<file path="config.mk">
export PLATFORM = ihp-sg13g2
export DESIGN_NAME = alu_scheduler
export DESIGN_NICKNAME = d
export VERILOG_FILES = /design/src/rtl/alu_scheduler_pkg.sv /design/src/rtl/alu_scheduler_alu.sv /design/src/rtl/alu_scheduler.sv
export SDC_FILE = /design/constraint.sdc
export NUM_CORES = 1
export LEC_CHECK = 0
export BUFFER_PORTS_ARGS = -buffer_cell sg13g2_buf_2
export CAP_MARGIN = 40
export CORE_MARGIN = 25
export CORE_UTILIZATION = 35
export DETAILED_ROUTE_END_ITERATION = 8
export PLACE_DENSITY = 0.51
export SLEW_MARGIN = 20
export SYNTH_ARGS = -nofsm -noshare
export SYNTH_HDL_FRONTEND = slang
export SYNTH_SLANG_ARGS = --single-unit
</file>
<file path="constraint.sdc">
create_clock -name clk -period 4.2 [get_ports clk]
set_input_delay 0.42 -clock clk [delete_from_list [all_inputs] [get_ports clk]]
set_output_delay 0.42 -clock clk [all_outputs]
set_load 0.02 [all_outputs]
</file>
<file path="src/rtl/alu_scheduler_pkg.sv">
// Shared definitions for the two-client ALU scheduler: opcodes, flag bit
// positions, FSM states and the opcode legality check.
package alu_scheduler_pkg;

  localparam int DATA_W = 32;
  localparam int OP_W   = 4;
  localparam int FLAG_W = 5;

  localparam logic [OP_W-1:0] ALU_AND    = 4'b0000;
  localparam logic [OP_W-1:0] ALU_OR     = 4'b0001;
  localparam logic [OP_W-1:0] ALU_XOR    = 4'b0010;
  localparam logic [OP_W-1:0] ALU_NOR    = 4'b0011;
  localparam logic [OP_W-1:0] ALU_ADD    = 4'b0100;
  localparam logic [OP_W-1:0] ALU_SUB    = 4'b0101;
  localparam logic [OP_W-1:0] ALU_SLTU   = 4'b0110;
  localparam logic [OP_W-1:0] ALU_SHL    = 4'b0111;
  localparam logic [OP_W-1:0] ALU_INC    = 4'b1000;
  localparam logic [OP_W-1:0] ALU_OP_MAX = 4'b1000;

  localparam int FLAG_ZF = 4;
  localparam int FLAG_OF = 3;
  localparam int FLAG_SF = 2;
  localparam int FLAG_CF = 1;
  localparam int FLAG_PF = 0;

  typedef enum logic [1:0] {
    ST_IDLE = 2'd0,
    ST_EXEC = 2'd1,
    ST_RESP = 2'd2
  } state_e;

  function automatic logic op_illegal(input logic [OP_W-1:0] op);
    return op > ALU_OP_MAX;
  endfunction

endpackage

</file>
<file path="src/rtl/alu_scheduler_alu.sv">
// Shared combinational ALU: result F plus raw carry-out for ADD/SUB.
module alu_scheduler_alu
  import alu_scheduler_pkg::*;
(
  input  logic [OP_W-1:0]   op,
  input  logic [DATA_W-1:0] a,
  input  logic [DATA_W-1:0] b,
  output logic [DATA_W-1:0] f,
  output logic              cout
);

  localparam int               SH_W      = $clog2(DATA_W);
  localparam logic [DATA_W-1:0] SHIFT_LIM = DATA_W;
  localparam logic [DATA_W-1:0] ONE       = 1;

  logic [DATA_W:0] sum_ext;

  always_comb begin
    f       = '0;
    cout    = 1'b0;
    sum_ext = '0;
    case (op)
      ALU_AND: f = a & b;
      ALU_OR:  f = a | b;
      ALU_XOR: f = a ^ b;
      ALU_NOR: f = ~(a | b);
      ALU_ADD: begin
        sum_ext = {1'b0, a} + {1'b0, b};
        f       = sum_ext[DATA_W-1:0];
        cout    = sum_ext[DATA_W];
      end
      // Subtract as A + ~B + 1 so carry-out means "no borrow"
      ALU_SUB: begin
        sum_ext = {1'b0, a} + {1'b0, ~b} + {1'b0, ONE};
        f       = sum_ext[DATA_W-1:0];
        cout    = sum_ext[DATA_W];
      end
      ALU_SLTU: f = (a < b) ? ONE : '0;
      ALU_SHL:  f = (a >= SHIFT_LIM) ? '0 : (b << a[SH_W-1:0]);
      ALU_INC:  f = a + ONE;
      default:  f = '0;
    endcase
  end

endmodule

</file>
<file path="src/rtl/alu_scheduler.sv">
// Round-robin scheduler sharing one ALU between two clients: capture on
// request handshake, execute for one cycle, hold registered result until taken.
module alu_scheduler
  import alu_scheduler_pkg::*;
#(
  parameter int CNT_W = 16
) (
  input  logic             clk,
  input  logic             rst,
  input  logic [1:0]       req_valid,
  output logic [1:0]       req_ready,
  input  logic [3:0]       req_op0,
  input  logic [3:0]       req_op1,
  input  logic [31:0]      req_a0,
  input  logic [31:0]      req_b0,
  input  logic [31:0]      req_a1,
  input  logic [31:0]      req_b1,
  output logic [1:0]       rsp_valid,
  input  logic [1:0]       rsp_ready,
  output logic [31:0]      rsp_data,
  output logic [4:0]       rsp_flags,
  output logic             rsp_err,
  output logic [CNT_W-1:0] op_count
);

  localparam logic [CNT_W-1:0] CNT_ONE = 1;

  state_e              state, state_nxt;
  logic                prio;
  logic [OP_W-1:0]     cur_op;
  logic [DATA_W-1:0]   cur_a, cur_b;
  logic                cur_id;

  logic                accept, rsp_done, grant_id;
  logic [DATA_W-1:0]   alu_f;
  logic                alu_cout;
  logic                illegal, of_add, of_sub;
  logic [FLAG_W-1:0]   flags_nxt;

  function automatic logic [FLAG_W-1:0] pack_flags(input logic [DATA_W-1:0] f,
                                                   input logic cf, input logic of);
    logic [FLAG_W-1:0] fl;
    fl          = '0;
    fl[FLAG_ZF] = (f == '0);
    fl[FLAG_OF] = of;
    fl[FLAG_SF] = f[DATA_W-1];
    fl[FLAG_CF] = cf;
    fl[FLAG_PF] = ~^f;
    return fl;
  endfunction

  // Arbitration: the prio client wins a tie; a lone requester always wins
  assign req_ready[0] = (state == ST_IDLE) & req_valid[0] & (~prio | ~req_valid[1]);
  assign req_ready[1] = (state == ST_IDLE) & req_valid[1] & ( prio | ~req_valid[0]);
  assign accept       = |(req_valid & req_ready);
  assign grant_id     = req_ready[1];
  assign rsp_done     = (state == ST_RESP) & rsp_ready[cur_id];

  always_ff @(posedge clk) begin
    if (rst) state <= ST_IDLE;
    else     state <= state_nxt;
  end

  always_comb begin
    state_nxt = state;
    case (state)
      ST_IDLE: if (accept) state_nxt = ST_EXEC;
      ST_EXEC: state_nxt = ST_RESP;
      ST_RESP: if (rsp_done) state_nxt = ST_IDLE;
      default: state_nxt = ST_IDLE;
    endcase
  end

  alu_scheduler_alu u_alu (
    .op   (cur_op),
    .a    (cur_a),
    .b    (cur_b),
    .f    (alu_f),
    .cout (alu_cout)
  );

  assign illegal = op_illegal(cur_op);
  assign of_add  = (cur_a[DATA_W-1] == cur_b[DATA_W-1]) & (alu_f[DATA_W-1] != cur_a[DATA_W-1]);
  assign of_sub  = (cur_a[DATA_W-1] != cur_b[DATA_W-1]) & (alu_f[DATA_W-1] != cur_a[DATA_W-1]);

  always_comb begin
    flags_nxt = '0;
    if (!illegal) begin
      case (cur_op)
        ALU_ADD: flags_nxt = pack_flags(alu_f, alu_cout, of_add);
        ALU_SUB: flags_nxt = pack_flags(alu_f, alu_cout, of_sub);
        default: flags_nxt = pack_flags(alu_f, 1'b0, 1'b0);
      endcase
    end
  end

  // Capture on grant, register ALU result in EXEC, release on response handshake
  always_ff @(posedge clk) begin
    if (rst) begin
      prio      <= 1'b0;
      cur_op    <= '0;
      cur_a     <= '0;
      cur_b     <= '0;
      cur_id    <= 1'b0;
      rsp_valid <= '0;
      rsp_data  <= '0;
      rsp_flags <= '0;
      rsp_err   <= 1'b0;
      op_count  <= '0;
    end else begin
      if (accept) begin
        cur_op <= grant_id ? req_op1 : req_op0;
        cur_a  <= grant_id ? req_a1  : req_a0;
        cur_b  <= grant_id ? req_b1  : req_b0;
        cur_id <= grant_id;
      end
      if (state == ST_EXEC) begin
        rsp_data  <= illegal ? '0 : alu_f;
        rsp_flags <= flags_nxt;
        rsp_err   <= illegal;
        rsp_valid <= {cur_id, ~cur_id};
      end
      if (rsp_done) begin
        rsp_valid <= '0;
        prio      <= ~cur_id;
        op_count  <= op_count + CNT_ONE;
      end
    end
  end

endmodule

</file>
# After elaboration in Yosys (flattened, before gate mapping)
# Index checks and enable logic that the tools add are counted.
dict set report op_classes {
  n_reduce_logical 7
  shift 1
  n_eq_ne 15
  order_cmp 4
  add_sub_neg 5
  mul 0
  mux 15
  div_mod_pow 0
  n_bitwise 19
}
# operator n
set op_table {}
lappend op_table {{one-hot mux 32 bit (9 select lines)} 1}
lappend op_table {{two-way mux 32 bit} 4}
lappend op_table {{adder 32 x 32 -> 33 bit} 2}
lappend op_table {{NOT 32 bit} 2}
lappend op_table {{adder 33 x 1 -> 33 bit (second input constant)} 1}
lappend op_table {{adder 32 x 1 -> 32 bit (second input constant)} 1}
lappend op_table {{AND 32 bit} 1}
lappend op_table {{>= comparator 32 x 6 -> 1 bit (second input constant)} 1}
lappend op_table {{logical NOT 32 bit} 1}
lappend op_table {{< comparator 32 bit} 1}
lappend op_table {{bitwise OR 32 bit} 1}
lappend op_table {{XNOR reduction 32 bit} 1}
lappend op_table {{<< shifter 32 x 5 -> 32 bit} 1}
lappend op_table {{bitwise XOR 32 bit} 1}
lappend op_table {{adder 16 x 1 -> 16 bit (second input constant)} 1}
lappend op_table {{equality test 4 x 3 -> 1 bit (second input constant)} 4}
lappend op_table {{equality test 4 x 2 -> 1 bit (second input constant)} 2}
lappend op_table {{one-hot mux 4 bit (2 select lines)} 1}
lappend op_table {{AND 1 bit} 7}
lappend op_table {{one-hot mux 2 bit (3 select lines)} 1}
lappend op_table {{two-way mux 5 bit} 1}
lappend op_table {{equality test 4 x 1 -> 1 bit (second input constant)} 1}
lappend op_table {{equality test 4 bit (second input constant)} 1}
lappend op_table {{> comparator 4 bit (second input constant)} 1}
lappend op_table {{16 further kinds} 27}
dict set report totals {
  in_bits 142
  ff_bits 128
  rom_bits 0
  elab_cells 77
  latch_bits 0
  ram_bits 0
  memories 0
}

# Longest topological paths before layout
# Gate-level depths: netlist of run 1.
dict set report logic_depth {
  word_depth 8
  mapped_depth 25
  mapped_depth_nobuf 19
}

# Hierarchy
# From an unflattened synthesis of run 1, not the netlist that was laid out.
dict set report unflattened {
  hier_cells 1955
  hier_area_um2 24777.4
}
# mod seq_area_each_um2 area_per_inst_um2 n_inst cells_each
set modules_own_cells {}
lappend modules_own_cells {alu_scheduler_alu 0.0 12853.2 1 1252}
lappend modules_own_cells {alu_scheduler 6221.6 11924.2 1 703}

# Worst setup path before layout of run 1
# OpenSTA, ideal clock, no wires.
dict set report synth_path {
  path_kind {reg-to-reg}
  from {register cur_b[0]}
  to {register rsp_flags[0]}
  setup_ns 0.127
  path_stages_with_launch 26
  period_less_slack_ns 2.856
  slack_ns 1.344
  t_arrival_ns 2.729
  cell_sequence {dfrbpq_1 buf_8 nor2b_2 buf_4 a221oi_1 buf_4 or2_1 a221oi_1 buf_2 a221oi_1 buf_4 a221oi_1 nor3_2 a21o_1 buf_4 o21ai_1 xnor2_1 xnor2_1 xnor2_1 xnor2_1 xnor2_1 xnor2_1 xnor2_1 xnor2_1 xnor2_1 o21ai_1}
}
dict set report synth_via {
  elab_chain_cells 7
  word_cells_on_any_way 16
}
# element line_no
set synth_lines {}
lappend synth_lines {{from (decl)} alu_scheduler.sv:31} ;# logic [DATA_W-1:0] cur_a, cur_b;
lappend synth_lines {{from (signal assigned)} alu_scheduler.sv:114} ;# cur_b <= grant_id ? req_b1 : req_b0;
lappend synth_lines {{NOT 32 bit} alu_scheduler_alu.sv:34} ;# sum_ext = {1'b0, a} + {1'b0, ~b} + {1'b0, ONE};
lappend synth_lines {{adder 32 x 32 -> 33 bit} alu_scheduler_alu.sv:34}
lappend synth_lines {{adder 33 x 1 -> 33 bit} alu_scheduler_alu.sv:34}
lappend synth_lines {{one-hot mux 32 bit (9 select lines) (*)} alu_scheduler_alu.sv:22} ;# case (op)
lappend synth_lines {{XNOR reduction 32 bit (*)} alu_scheduler.sv:48} ;# fl[FLAG_PF] = ~^f;
lappend synth_lines {{one-hot mux 4 bit (2 select lines) (*)} alu_scheduler.sv:89} ;# case (cur_op)
lappend synth_lines {{two-way mux 5 bit (*)} alu_scheduler.sv:88} ;# if (!illegal) begin
lappend synth_lines {{to (signal assigned)} alu_scheduler.sv:119} ;# rsp_flags <= flags_nxt;
lappend synth_lines {{to (decl)} alu_scheduler.sv:21} ;# output logic [4:0] rsp_flags,
# Mark *: on every way between the ends. The rest lies on a longest branch, timed or not.
# A chain may end at the register's enable or synchronous reset.

# Final worst setup path of run 1
dict set report layout_path {
  from {register cur_a[1]}
  to {register rsp_flags[0]}
}
dict set report layout_via {
  elab_chain_cells 6
  word_cells_on_any_way 17
}
# element line_no
set layout_lines {}
lappend layout_lines {{from (decl)} alu_scheduler.sv:31}
lappend layout_lines {{from (signal assigned)} alu_scheduler.sv:113} ;# cur_a <= grant_id ? req_a1 : req_a0;
lappend layout_lines {{adder 32 x 32 -> 33 bit, or another cell as far along} alu_scheduler_alu.sv:34}
lappend layout_lines {{adder 33 x 1 -> 33 bit, or another cell as far along} alu_scheduler_alu.sv:34}
lappend layout_lines {{one-hot mux 32 bit (9 select lines) (*)} alu_scheduler_alu.sv:22}
lappend layout_lines {{XNOR reduction 32 bit (*)} alu_scheduler.sv:48}
lappend layout_lines {{one-hot mux 4 bit (2 select lines) (*)} alu_scheduler.sv:89}
lappend layout_lines {{two-way mux 5 bit (*)} alu_scheduler.sv:88}
# Marks and branches as above.

==> run metrics, run 1 <==
worst slack, placed roughly 0.58 ns; Worst Path Max Fanout 8; Die Ht ~320 um; number of global-route vias before repair roughly 16000; area delta synth->final 13.8%; maximum clock skew at final layout ~0.018 ns; type of the worst min-delay path primary input to register; netlist area before placement ~26000 um2; Setup TNS 0 ns; smallest hold slack about 0.22 ns; sequential cell area fraction in the yosys report a little under a quarter; pin count of the biggest net entering global routing 17; overall die area roughly 100000 um2; RSZ-0062 raised after global routing false; Worst-Margin Slew 0.565 ns; switching power of the nets 1.92 mW; violations in the final reports fanout limit; required time of the critical path between 4 and 5 ns; Taps Inserted 0; overall power of the completed layout approximately 5.7 mW; clock tree from TritonCTS built; final core utilization 40.7%; fraction of power consumed by sequential logic 32.9%; clock transition time at the flip-flop clock pins of the worst setup and hold paths around 0.040 ns; wire length after detailed routing ~80000 um; Total Nets Final between 2000 and 3000; Cell Int Power 3.81 mW; Detailed Routing Iterations Pass 1 5; leakage power of the design about 2800 nW; master cell of the clock root buffer sg13g2_buf_8; part of the power in the clock network between 20% and 30%; initial antenna violation count 0; top_reg_cell synth sg13g2_dfrbpq_1; per-cell routed wire length roughly 32 um; count of input and output buffers just under 200; Core Region between 70000 and 80000 um2; effective utilization at floorplan between 30% and 40%; Final Hold Viols 0; total count of max-transition violations in the final report 0; Worst Slack Setup Final about 0.51 ns; post-cts hold buffer count 0; count of fill cells added during filler insertion between 4000 and 5000; DR DRC count 0; maximum clock frequency between 200 and 300 MHz; instance count of the mapped netlist 2123; number of buffers added for setup after CTS 0; flip-flop and latch count after synthesis 127; ratio of final minimum period to clock period between 80% and 90%; number of diodes 0; I/O pins 200; max-fanout violation count 1; syn avg cell area between 10 and 15 um2; sort of element at the end of the critical path register; post-detailed-route via-to-cell ratio 6.37; number of nets still failing antenna checks after routing 0; Max Cap Violations 0; peak supply drop 5240 uV; leftover overflow at the end of global routing 0; Horiz. Die Dim about 320 um; placement-stage cell area between 20000 and 30000 um2; instance count along the most critical hold path 3; fraction of layout cells with a size suffix above 1 a little over a tenth; total of warnings raised by yosys 1; finished layout cell area 29700 um2; depth of the worst register-to-register path 22; power per unit of standard cell area roughly 190 nW/um2; fin cells approximately 2500; detailed placement HPWL between 60000 and 70000 um; total via count in the routed design around 16000; clock insertion delay at the later pin of the skew report 0.39 ns; Std-Cell Rows 71; Setup-failing EPs final 0; Rel. slew slack 77.5%; Num CTS Buffers 49; shortest period the worst path allows 3.69 ns; GR Util All Layers under 10%; Crit Path Category register to register; number of H-tree levels 5; Placer Congestion between 0.5 and 0.6; outcome finished, violations left; number of clock sinks seen by CTS about 130; startpoint kind of the worst setup timing path register; switching part of the total power between 30% and 40%; power share of the combinational group between 30% and 40%; arrival time of data at the critical path endpoint roughly 4.0 ns; wire length of the first global-routing pass ~120000 um; clock tree buffer depth 3; instance count after placement with tap cells included about 2400; post-synthesis cell type count 41; Detailed Route Iter0 Violations about 1000; PostCTS Resize Cnt 0
-- placed cells by master, fill, tap and decap left out, drive strengths merged, types with 22 or more instances in the layout --
cell type	netlist	layout
buf	278	506
nor2	333	333
o21ai	225	225
nand2	187	187
a21oi	138	138
nor3	131	131
dfrbpq	127	127
tiehi	1	127
xnor2	97	97
mux2	95	95
xor2	64	64
a22oi	61	61
a221oi	52	52
inv	45	46
nor2b	43	43
nand2b	37	37
nand3	36	36
and2	35	35
nor4	29	29
a21o	25	25
nand4	22	22
-- sequential cells by signal (all words and copies together), names as in the netlist --
register   count
rsp_data      31
cur_id         1
cur_b         32
op_count      16
prio           1
rsp_err        1
rsp_flags      5
cur_a         32
cur_op         4
rsp_valid      2
state          2
-- path summary, 6_finish.rpt --
check                      startpoint                        end  slack (ns)
max             cur_a[1]$_SDFFE_PP0P_  rsp_flags[0]$_SDFFE_PP0P_        0.51
min                        req_a1[19]     cur_a[19]$_SDFFE_PP0P_        0.22
max reg2reg     cur_a[1]$_SDFFE_PP0P_  rsp_flags[0]$_SDFFE_PP0P_        0.51
min reg2reg  rsp_data[4]$_SDFFE_PP0P_   rsp_data[4]$_SDFFE_PP0P_        0.30
-- power by group through the flow --
stage / Combinational (mW) / Clock, mW / Sequential [mW]
after detailed placement: 2.18 / 0 / 1.90
after global routing: 2.43 / 1.72 / 1.90
after global placement: 2.18 / 0 / 1.90
final: 2.22 / 1.63 / 1.89
after CTS: 2.20 / 1.65 / 1.89
after floorplan: 1.71 / 0 / 1.84
-- cell usage after synthesis (all sizes together), types with 25 or more instances --
library cell,n,share of area (%)
nor3,131,4.7
o21ai,225,7.8
buf,278,9.6
nand2b,37,1.3
mux2,95,6.6
a21o,25,1.2
xnor2,97,5.4
nor4,29,1.2
nor2,333,9.3
nand3,36,1.2
nor2b,43,1.5
a22oi,61,2.5
and2,35,1.2
a21oi,138,4.9
xor2,64,3.6
nand2,187,5.2
a221oi,52,2.9
inv,45,0.94
dfrbpq,127,24
-- layout make-up --
cell class / instances / area [um2] / share of cell area [%]
clock inverter: 1 / 5.44 / 0.0183
inverter: 45 / 247 / 0.829
clock buffer: 49 / 1500 / 5.06
tie: 127 / 922 / 3.10
timing repair buffer: 457 / 3690 / 12.4
multi-input combinational: 1672 / 17200 / 57.7
sequential: 127 / 6220 / 20.9
-- routing by layer --
metal | wire (um) | GRT usage (%) | up-vias
Metal5 | 61 | 0 | -
Metal4 | 3790 | 0.200 | 8
Metal3 | 36700 | 16.4 | 486
Metal2 | 39900 | 23.8 | 7346
Metal1 | - | - | 7942
-- cells by family after synthesis --
| logic type | synth area share [%] |
|---|---|
| AND/OR/NAND/NOR | 28.7 |
| flip-flops | 23.8 |
| XOR/XNOR | 8.94 |
| other | 0.0278 |
| buffers and inverters | 10.5 |
| AO/OA/AOI/OAI | 19.4 |
| multiplexers | 8.63 |
-- worst max-delay path: stages (launching register included) --
cell and delay (ns):
sg13g2_dfrbpq_1 0.28, sg13g2_buf_1 0.21, sg13g2_buf_1 0.26, sg13g2_buf_1 0.21, sg13g2_buf_1 0.20, sg13g2_buf_1 0.25
sg13g2_mux2_1 0.23, sg13g2_mux4_1 0.23, sg13g2_and2_1 0.09, sg13g2_a21oi_1 0.07, sg13g2_o21ai_1 0.10, sg13g2_a22oi_1 0.12
sg13g2_o21ai_1 0.07, sg13g2_a21oi_1 0.08, sg13g2_o21ai_1 0.18, sg13g2_xnor2_1 0.16, sg13g2_xnor2_1 0.12, sg13g2_xnor2_1 0.12
sg13g2_xnor2_1 0.13, sg13g2_xnor2_1 0.12, sg13g2_xnor2_1 0.11, sg13g2_xnor2_1 0.12, sg13g2_o21ai_1 0.10
(Power assumes the default switching activity.)
==> run 2, diff against run 1 <==
--- a/config.mk
+++ b/config.mk
@@ -10,7 +10,7 @@
 export CORE_MARGIN = 25
 export CORE_UTILIZATION = 35
 export DETAILED_ROUTE_END_ITERATION = 8
-export PLACE_DENSITY = 0.51
+export PLACE_DENSITY = 0.59
 export SLEW_MARGIN = 20
 export SYNTH_ARGS = -nofsm -noshare
 export SYNTH_HDL_FRONTEND = slang
==> run metrics, run 2 (synthesis gave the netlist of run 1 again) <==
Final Hold Viols 0 (unchanged); overall power of the completed layout 5.71 mW (-0.51%); detailed placement HPWL 65800 um (-1.5%); most common cell type on the critical path sg13g2_o21ai_1; required time of the critical path 4.45 ns (about the same); violations in the final reports fanout limit; startpoint kind of the worst setup timing path register; Num CTS Buffers 49 (unchanged); number of H-tree levels 5 (unchanged); Setup TNS 0 ns (unchanged); per-cell routed wire length 32.1 um (-0.97%); post-route Metal2 wirelength 38700 um (-2.8%); Metal4 layer wire length in the routed design 5510 um (+45%); Setup-failing EPs final 0 (unchanged); sort of element at the end of the critical path register; shortest period the worst path allows 3.67 ns (-0.0252 ns); leakage power of the design 2820 nW (+0.19%); Crit Path Category register to register; initial antenna violation count 0 (unchanged); capturing point of the worst reg2reg path rsp_flags[0]$_SDFFE_PP0P_; clock transition time at the flip-flop clock pins of the worst setup and hold paths 0.03 ns (about the same); total count of max-transition violations in the final report 0 (unchanged); post-cts hold buffer count 0 (unchanged); fraction of layout cells with a size suffix above 1 11.0% (+0.072 points); Taps Inserted 0 (unchanged); ordered cell list for the critical path buf_1 > a22oi_1 > and2_1 > a221oi_1 > nor3_1 > o21ai_1 > a21o_1 > a221oi_1 > nor3_2 > a221oi_1 > nor3_2 > a21oi_1 > o21ai_1 > o21ai_1 > nor3_1 > nand2b_1 > a21oi_2 > xnor2_1 > xnor2_1 > o21ai_1; wire length of the first global-routing pass 117000 um (-0.16%); hold-critical path endpoint cur_b[29]$_SDFFE_PP0P_; Placer Congestion 0.567 (+4.6%); Largest regs cur_a (32), cur_b (32), rsp_data (31); Metal3 Wirelength 34900 um (-4.8%); instance count along the most critical hold path 3 (unchanged); delay of the slowest cell on the worst path 0.43 ns (+0.15 ns); GR Util All Layers 9.83% (-0.097 points); number of global-route vias before repair 15728 (+0.46%); number of buffers added for setup after CTS 0 (unchanged); clock tree buffer depth 3 (unchanged); post-detailed-route via-to-cell ratio 6.53 (+2.5%); Detailed Route Iter0 Violations 1378 (+33%); RSZ-0062 raised after global routing false; master cell of the clock root buffer sg13g2_buf_8; clock tree from TritonCTS built; outcome finished, violations left; clock insertion delay at the later pin of the skew report 0.38 ns (about the same); pin count of the biggest net entering global routing 17 (unchanged); maximum clock skew at final layout 0.0117 ns (-0.00623 ns); maximum clock frequency 273 MHz (+0.69%); Detailed Routing Iterations Pass 1 6 (+1); leftover overflow at the end of global routing 0 (unchanged); number of clock sinks seen by CTS 127 (unchanged); max-fanout violation count 1 (unchanged); I/O pins 200 (unchanged); total via count in the routed design 16132 (+2.2%); Horiz. Die Dim 323 um (unchanged); type of the worst min-delay path primary input to register; area delta synth->final 13.6%; count of input and output buffers 199 (unchanged); Die Ht 323 um (unchanged); depth of the worst register-to-register path 20 (-9.1%); arrival time of data at the critical path endpoint 3.92 ns (-0.03 ns); DR DRC count 0 (unchanged); wire length after detailed routing 79400 um (-1.3%); Total Nets Final 2614 (-0.27%); family with the most delay on the worst path compound AO/OA/AOI/OAI gates; flop-to-flop setup slack 0.53 ns (+0.03 ns); peak supply drop 2540 uV (-51%); overall die area 105000 um2 (unchanged); Hold Path Origin req_b1[29]; Core Region 73200 um2 (unchanged); power per unit of standard cell area 192 nW/um2 (-0.37%); R2R Path Start cur_a[4]$_SDFFE_PP0P_; most frequent standard cell in the layout excluding fill and tap cells sg13g2_nor2_1; critical path buffer and inverter count 1 (-4); ratio of final minimum period to clock period 87.4% (-0.60 points); PostCTS Resize Cnt 0 (unchanged); commonest cells after routing, fill and taps aside 331 x sg13g2_nor2_1, 246 x sg13g2_buf_1, 225 x sg13g2_o21ai_1; slowest CP cell sg13g2_a221oi_1; number of diodes 0 (unchanged); effective utilization at floorplan 35.7% (unchanged); Rel. slew slack 78.9% (+1.5 points); Std-Cell Rows 71 (unchanged); number of nets still failing antenna checks after routing 0 (unchanged); Worst-Margin Slew 0.528 ns (-0.0368 ns); Worst Path Max Fanout 7 (-1); Max Cap Violations 0 (unchanged)
## run 2: area by class of cell
| class | instances | area [um2] |
|---|---|---|
| tie cells | 127 | 922 |
| repair buffers | 450 | 3640 |
| clock buffers | 49 | 1500 |
| clock inverters | 1 | 5.44 |
| fillers | 4799 | 43500 |
| flip-flops and latches | 127 | 6220 |
| inverters | 45 | 247 |
| multi-input cells | 1672 | 17200 |
## run 2: stage by stage
stage	cells	cell area (um2)	hold WS [ns]	setup WS (ns)	util (%)
floorplan	2249	27100	0.300	1.34	-
CTS	2471	29700	0.163	0.580	40.6
finish	2471	29700	0.228	0.530	40.6
global route	2471	29700	0.159	0.250	40.6
detailed placement	2421	28200	0.299	0.592	38.5
global placement	2421	28200	0.296	0.606	38.5
## run 2: power by group
| group | total (mW) | internal (mW) | switching [mW] |
|---|---|---|---|
| Combinational | 2.20 | 0.895 | 1.31 |
| Clock | 1.62 | 1.13 | 0.489 |
| Sequential | 1.88 | 1.79 | 0.0990 |
| Total | 5.71 | 3.81 | 1.89 |
## run 2: worst max path at each step
stage	to	from	cells after the start	slack, ns
6_report	rsp_flags[0]$_SDFFE_PP0P_	cur_a[4]$_SDFFE_PP0P_	20	0.53
5_1_grt	rsp_flags[0]$_SDFFE_PP0P_	cur_a[15]$_SDFFE_PP0P_	20	0.25
3_5_place_dp	rsp_flags[0]$_SDFFE_PP0P_	cur_a[15]$_SDFFE_PP0P_	19	0.59
4_1_cts	rsp_flags[0]$_SDFFE_PP0P_	cur_b[1]$_SDFFE_PP0P_	19	0.58
2_1_floorplan	rsp_flags[0]$_SDFFE_PP0P_	cur_b[0]$_SDFFE_PP0P_	25	1.34
3_3_place_gp	rsp_flags[0]$_SDFFE_PP0P_	cur_a[4]$_SDFFE_PP0P_	19	0.61
## run 2: worst min-delay path: cells and delay by family
family	cells	cell delay, ns
buffers and inverters	1	0.06
AND/OR/NAND/NOR	2	0.10
## run 2: routing by layer
layer   track usage, %  vias to the layer above  part of all wire (%)
Metal1               -                     7916                     -
Metal2            24.1                     7517                    49
Metal3            15.6                      687                    44
Metal4           0.461                       12                   6.9
Metal5          0.0658                        -                  0.26
==> run 3, diff against run 2 <==
--- a/config.mk
+++ b/config.mk
@@ -8,9 +8,9 @@
 export BUFFER_PORTS_ARGS = -buffer_cell sg13g2_buf_2
 export CAP_MARGIN = 40
 export CORE_MARGIN = 25
-export CORE_UTILIZATION = 35
+export CORE_UTILIZATION = 65
 export DETAILED_ROUTE_END_ITERATION = 8
-export PLACE_DENSITY = 0.59
+export PLACE_DENSITY = 0.95
 export SLEW_MARGIN = 20
 export SYNTH_ARGS = -nofsm -noshare
 export SYNTH_HDL_FRONTEND = slang
==> constraint.sdc (replaced) <==
create_clock -name clk -period 4.65 [get_ports clk]
set_input_delay 0.465 -clock clk [delete_from_list [all_inputs] [get_ports clk]]
set_output_delay 0.465 -clock clk [all_outputs]
set_load 0.02 [all_outputs]
==> run metrics, run 3 (synthesis gave the netlist of run 1 again) <==
outcome finished, violations left; violations in the final reports fanout limit; master cell of the clock root buffer sg13g2_buf_8; RSZ-0062 raised after global routing false; arrival time of data at the critical path endpoint 4.15 ns (+0.23 ns); initial antenna violation count 0 (unchanged); Worst Slack Setup Final 0.738 ns (+0.207 ns); Num CTS Buffers 49 (unchanged); Setup TNS 0 ns (unchanged); number of global-route vias before repair 16247 (+3.3%); Horiz. Die Dim 251 um (-23%); maximum clock frequency 256 MHz (-6.2%); post-detailed-route via-to-cell ratio 7.21 (+10%); Detailed Route Iter0 Violations 2278 (+65%); maximum clock skew at final layout 0.0127 ns (+0.000982 ns); wire length after detailed routing 77500 um (-2.4%); fin cells 2457 (-0.57%); number of clock sinks seen by CTS 127 (unchanged); Detailed Routing Iterations Pass 1 6 (unchanged); Rel. slew slack 70.5% (-8.4 points); shortest period the worst path allows 3.91 ns (+0.243 ns); placement-stage cell area 28100 um2 (-0.41%); capturing point of the worst reg2reg path rsp_flags[0]$_SDFFE_PP0P_; Setup-failing EPs final 0 (unchanged); Worst Path Max Fanout 7 (unchanged); I/O pins 200 (unchanged); overall die area 62800 um2 (-40%); Taps Inserted 0 (unchanged); number of H-tree levels 5 (unchanged); GR Util All Layers 15.9% (+6.1 points); depth of the worst register-to-register path 19 (-5.0%); finished layout cell area 29600 um2 (-0.39%); pin count of the biggest net entering global routing 17 (unchanged); count of fill cells added during filler insertion 1717 (-64%); Worst-Margin Slew 0.739 ns (+0.211 ns); commonest cells after routing, fill and taps aside 331 x sg13g2_nor2_1, 236 x sg13g2_buf_1, 225 x sg13g2_o21ai_1; ratio of final minimum period to clock period 84.1% (-3.2 points); DR DRC count 0 (unchanged); clock insertion delay at the later pin of the skew report 0.38 ns (about the same); leftover overflow at the end of global routing 0 (unchanged); most common cell type on the critical path sg13g2_xnor2_1; post-cts hold buffer count 0 (unchanged); most frequent standard cell in the layout excluding fill and tap cells sg13g2_nor2_1; Final Hold Viols 0 (unchanged); Placer Congestion 0.644 (+14%); fraction of layout cells with a size suffix above 1 10.9% (-0.10 points); instance count after placement with tap cells included 2407 (-0.58%); R2R Path Start cur_b[0]$_SDFFE_PP0P_; power per unit of standard cell area 176 nW/um2 (-8.5%); switching power of the nets 1.77 mW (-6.6%); hold-critical path endpoint cur_a[30]$_SDFFE_PP0P_; fraction of power consumed by sequential logic 32.6% (-0.4 points); part of the power in the clock network 28.5% (about the same); type of the worst min-delay path primary input to register; number of buffers added for setup after CTS 0 (unchanged); clock transition time at the flip-flop clock pins of the worst setup and hold paths 0.03 ns (about the same); power share of the combinational group 38.8% (+0.2 points); detailed placement HPWL 59200 um (-10%); Cell Int Power 3.43 mW (-9.9%); number of nets still failing antenna checks after routing 0 (unchanged); count of input and output buffers 199 (unchanged); Hold Path Origin req_a1[30]; leakage power of the design 801 nW (-72%); max-fanout violation count 1 (unchanged); Max Cap Violations 0 (unchanged); effective utilization at floorplan 66.6% (+31 points); Core Region 39200 um2 (-46%); required time of the critical path 4.89 ns (+0.44 ns); sort of element at the end of the critical path register; Total Nets Final 2600 (-0.54%); ordered cell list for the critical path nor2b_2 > a221oi_1 > or2_1 > a221oi_1 > a221oi_1 > a221oi_1 > nor3_2 > a21o_1 > o21ai_1 > xnor2_1 > xnor2_1 > xnor2_1 > xnor2_1 > xnor2_1 > xnor2_1 > xnor2_1 > xnor2_1 > xnor2_1 > o21ai_1; flop-to-flop setup slack 0.74 ns (+0.21 ns); Crit Path Category register to register; PostCTS Resize Cnt 0 (unchanged); slowest CP cell sg13g2_a221oi_1; delay of the slowest cell on the worst path 0.61 ns (+0.18 ns); per-cell routed wire length 31.6 um (-1.8%); number of diodes 0 (unchanged); Std-Cell Rows 52 (-27%); switching part of the total power 34.0% (+0.81 points); wire length of the first global-routing pass 116000 um (-1.2%); instance count along the most critical hold path 3 (unchanged); startpoint kind of the worst setup timing path register; overall power of the completed layout 5.20 mW (-8.8%); final core utilization 75.4% (+35 points); Largest regs cur_a (32), cur_b (32), rsp_data (31); Die Ht 251 um (-23%); peak supply drop 3510 uV (+38%); clock tree from TritonCTS built; clock tree buffer depth 3 (unchanged); total via count in the routed design 17712 (+9.8%); total count of max-transition violations in the final report 0 (unchanged); smallest hold slack 0.275 ns (+0.0471 ns); area delta synth->final 13.2%; worst slack, placed 0.980 ns (+0.389 ns)
==> run 3: cell types whose count changed in the layout (fill, tap and decap cells not counted), sizes merged <==
| cell | change |
|---|---|
| buf | -14 |
==> run 3: worst max-delay path, delay by kind of cell (launching register included) <==
family / cells / cell delay [ns]
and+or+nand+nor: 3 / 0.46
xor gates and xnor gates: 9 / 1.13
DFF: 1 / 0.26
AOI/OAI and AO/OA: 7 / 1.94
==> run 3: power by group through the flow <==
stage               sequential (mW)  combinational (mW)  clock [mW]
detailed placement             1.70                1.90           0
global route                   1.71                2.14        1.53
CTS                            1.70                1.94        1.48
global placement               1.70                1.85           0
finish                         1.70                2.02        1.48
floorplan                      1.66                1.54           0
==> run 3: layout make-up <==
type,count,area (um2),share of cell area (%)
inverters,45,247,0.834
clock inverters,1,5.44,0.0184
clock buffers,49,1500,5.08
repair buffers,436,3530,11.9
tie cells,127,922,3.11
flip-flops and latches,127,6220,21.0
multi-input cells,1672,17200,58.0
==> run 3: worst max-delay path by stage <==
stage / startpoint / endpoint / slack (ns) / depth (start not counted)
after detailed placement: cur_b[0]$_SDFFE_PP0P_ / rsp_flags[0]$_SDFFE_PP0P_ / 0.98 / 19
after floorplan: cur_b[0]$_SDFFE_PP0P_ / rsp_flags[0]$_SDFFE_PP0P_ / 1.79 / 25
after global placement: cur_a[1]$_SDFFE_PP0P_ / rsp_flags[0]$_SDFFE_PP0P_ / 1.08 / 20
final: cur_b[0]$_SDFFE_PP0P_ / rsp_flags[0]$_SDFFE_PP0P_ / 0.74 / 19
after global routing: cur_b[0]$_SDFFE_PP0P_ / rsp_flags[0]$_SDFFE_PP0P_ / 0.61 / 19
after CTS: cur_b[0]$_SDFFE_PP0P_ / rsp_flags[0]$_SDFFE_PP0P_ / 0.92 / 19
==> run 3: layer usage <==
metal	track usage, %	wire length [um]	vias to the layer above	part of all wire [%]
Metal5	0.250	862	-	1.1
Metal2	39.2	32700	7894	42
Metal3	23.1	31700	1794	41
Metal1	-	-	7888	-
Metal4	3.06	12200	136	16
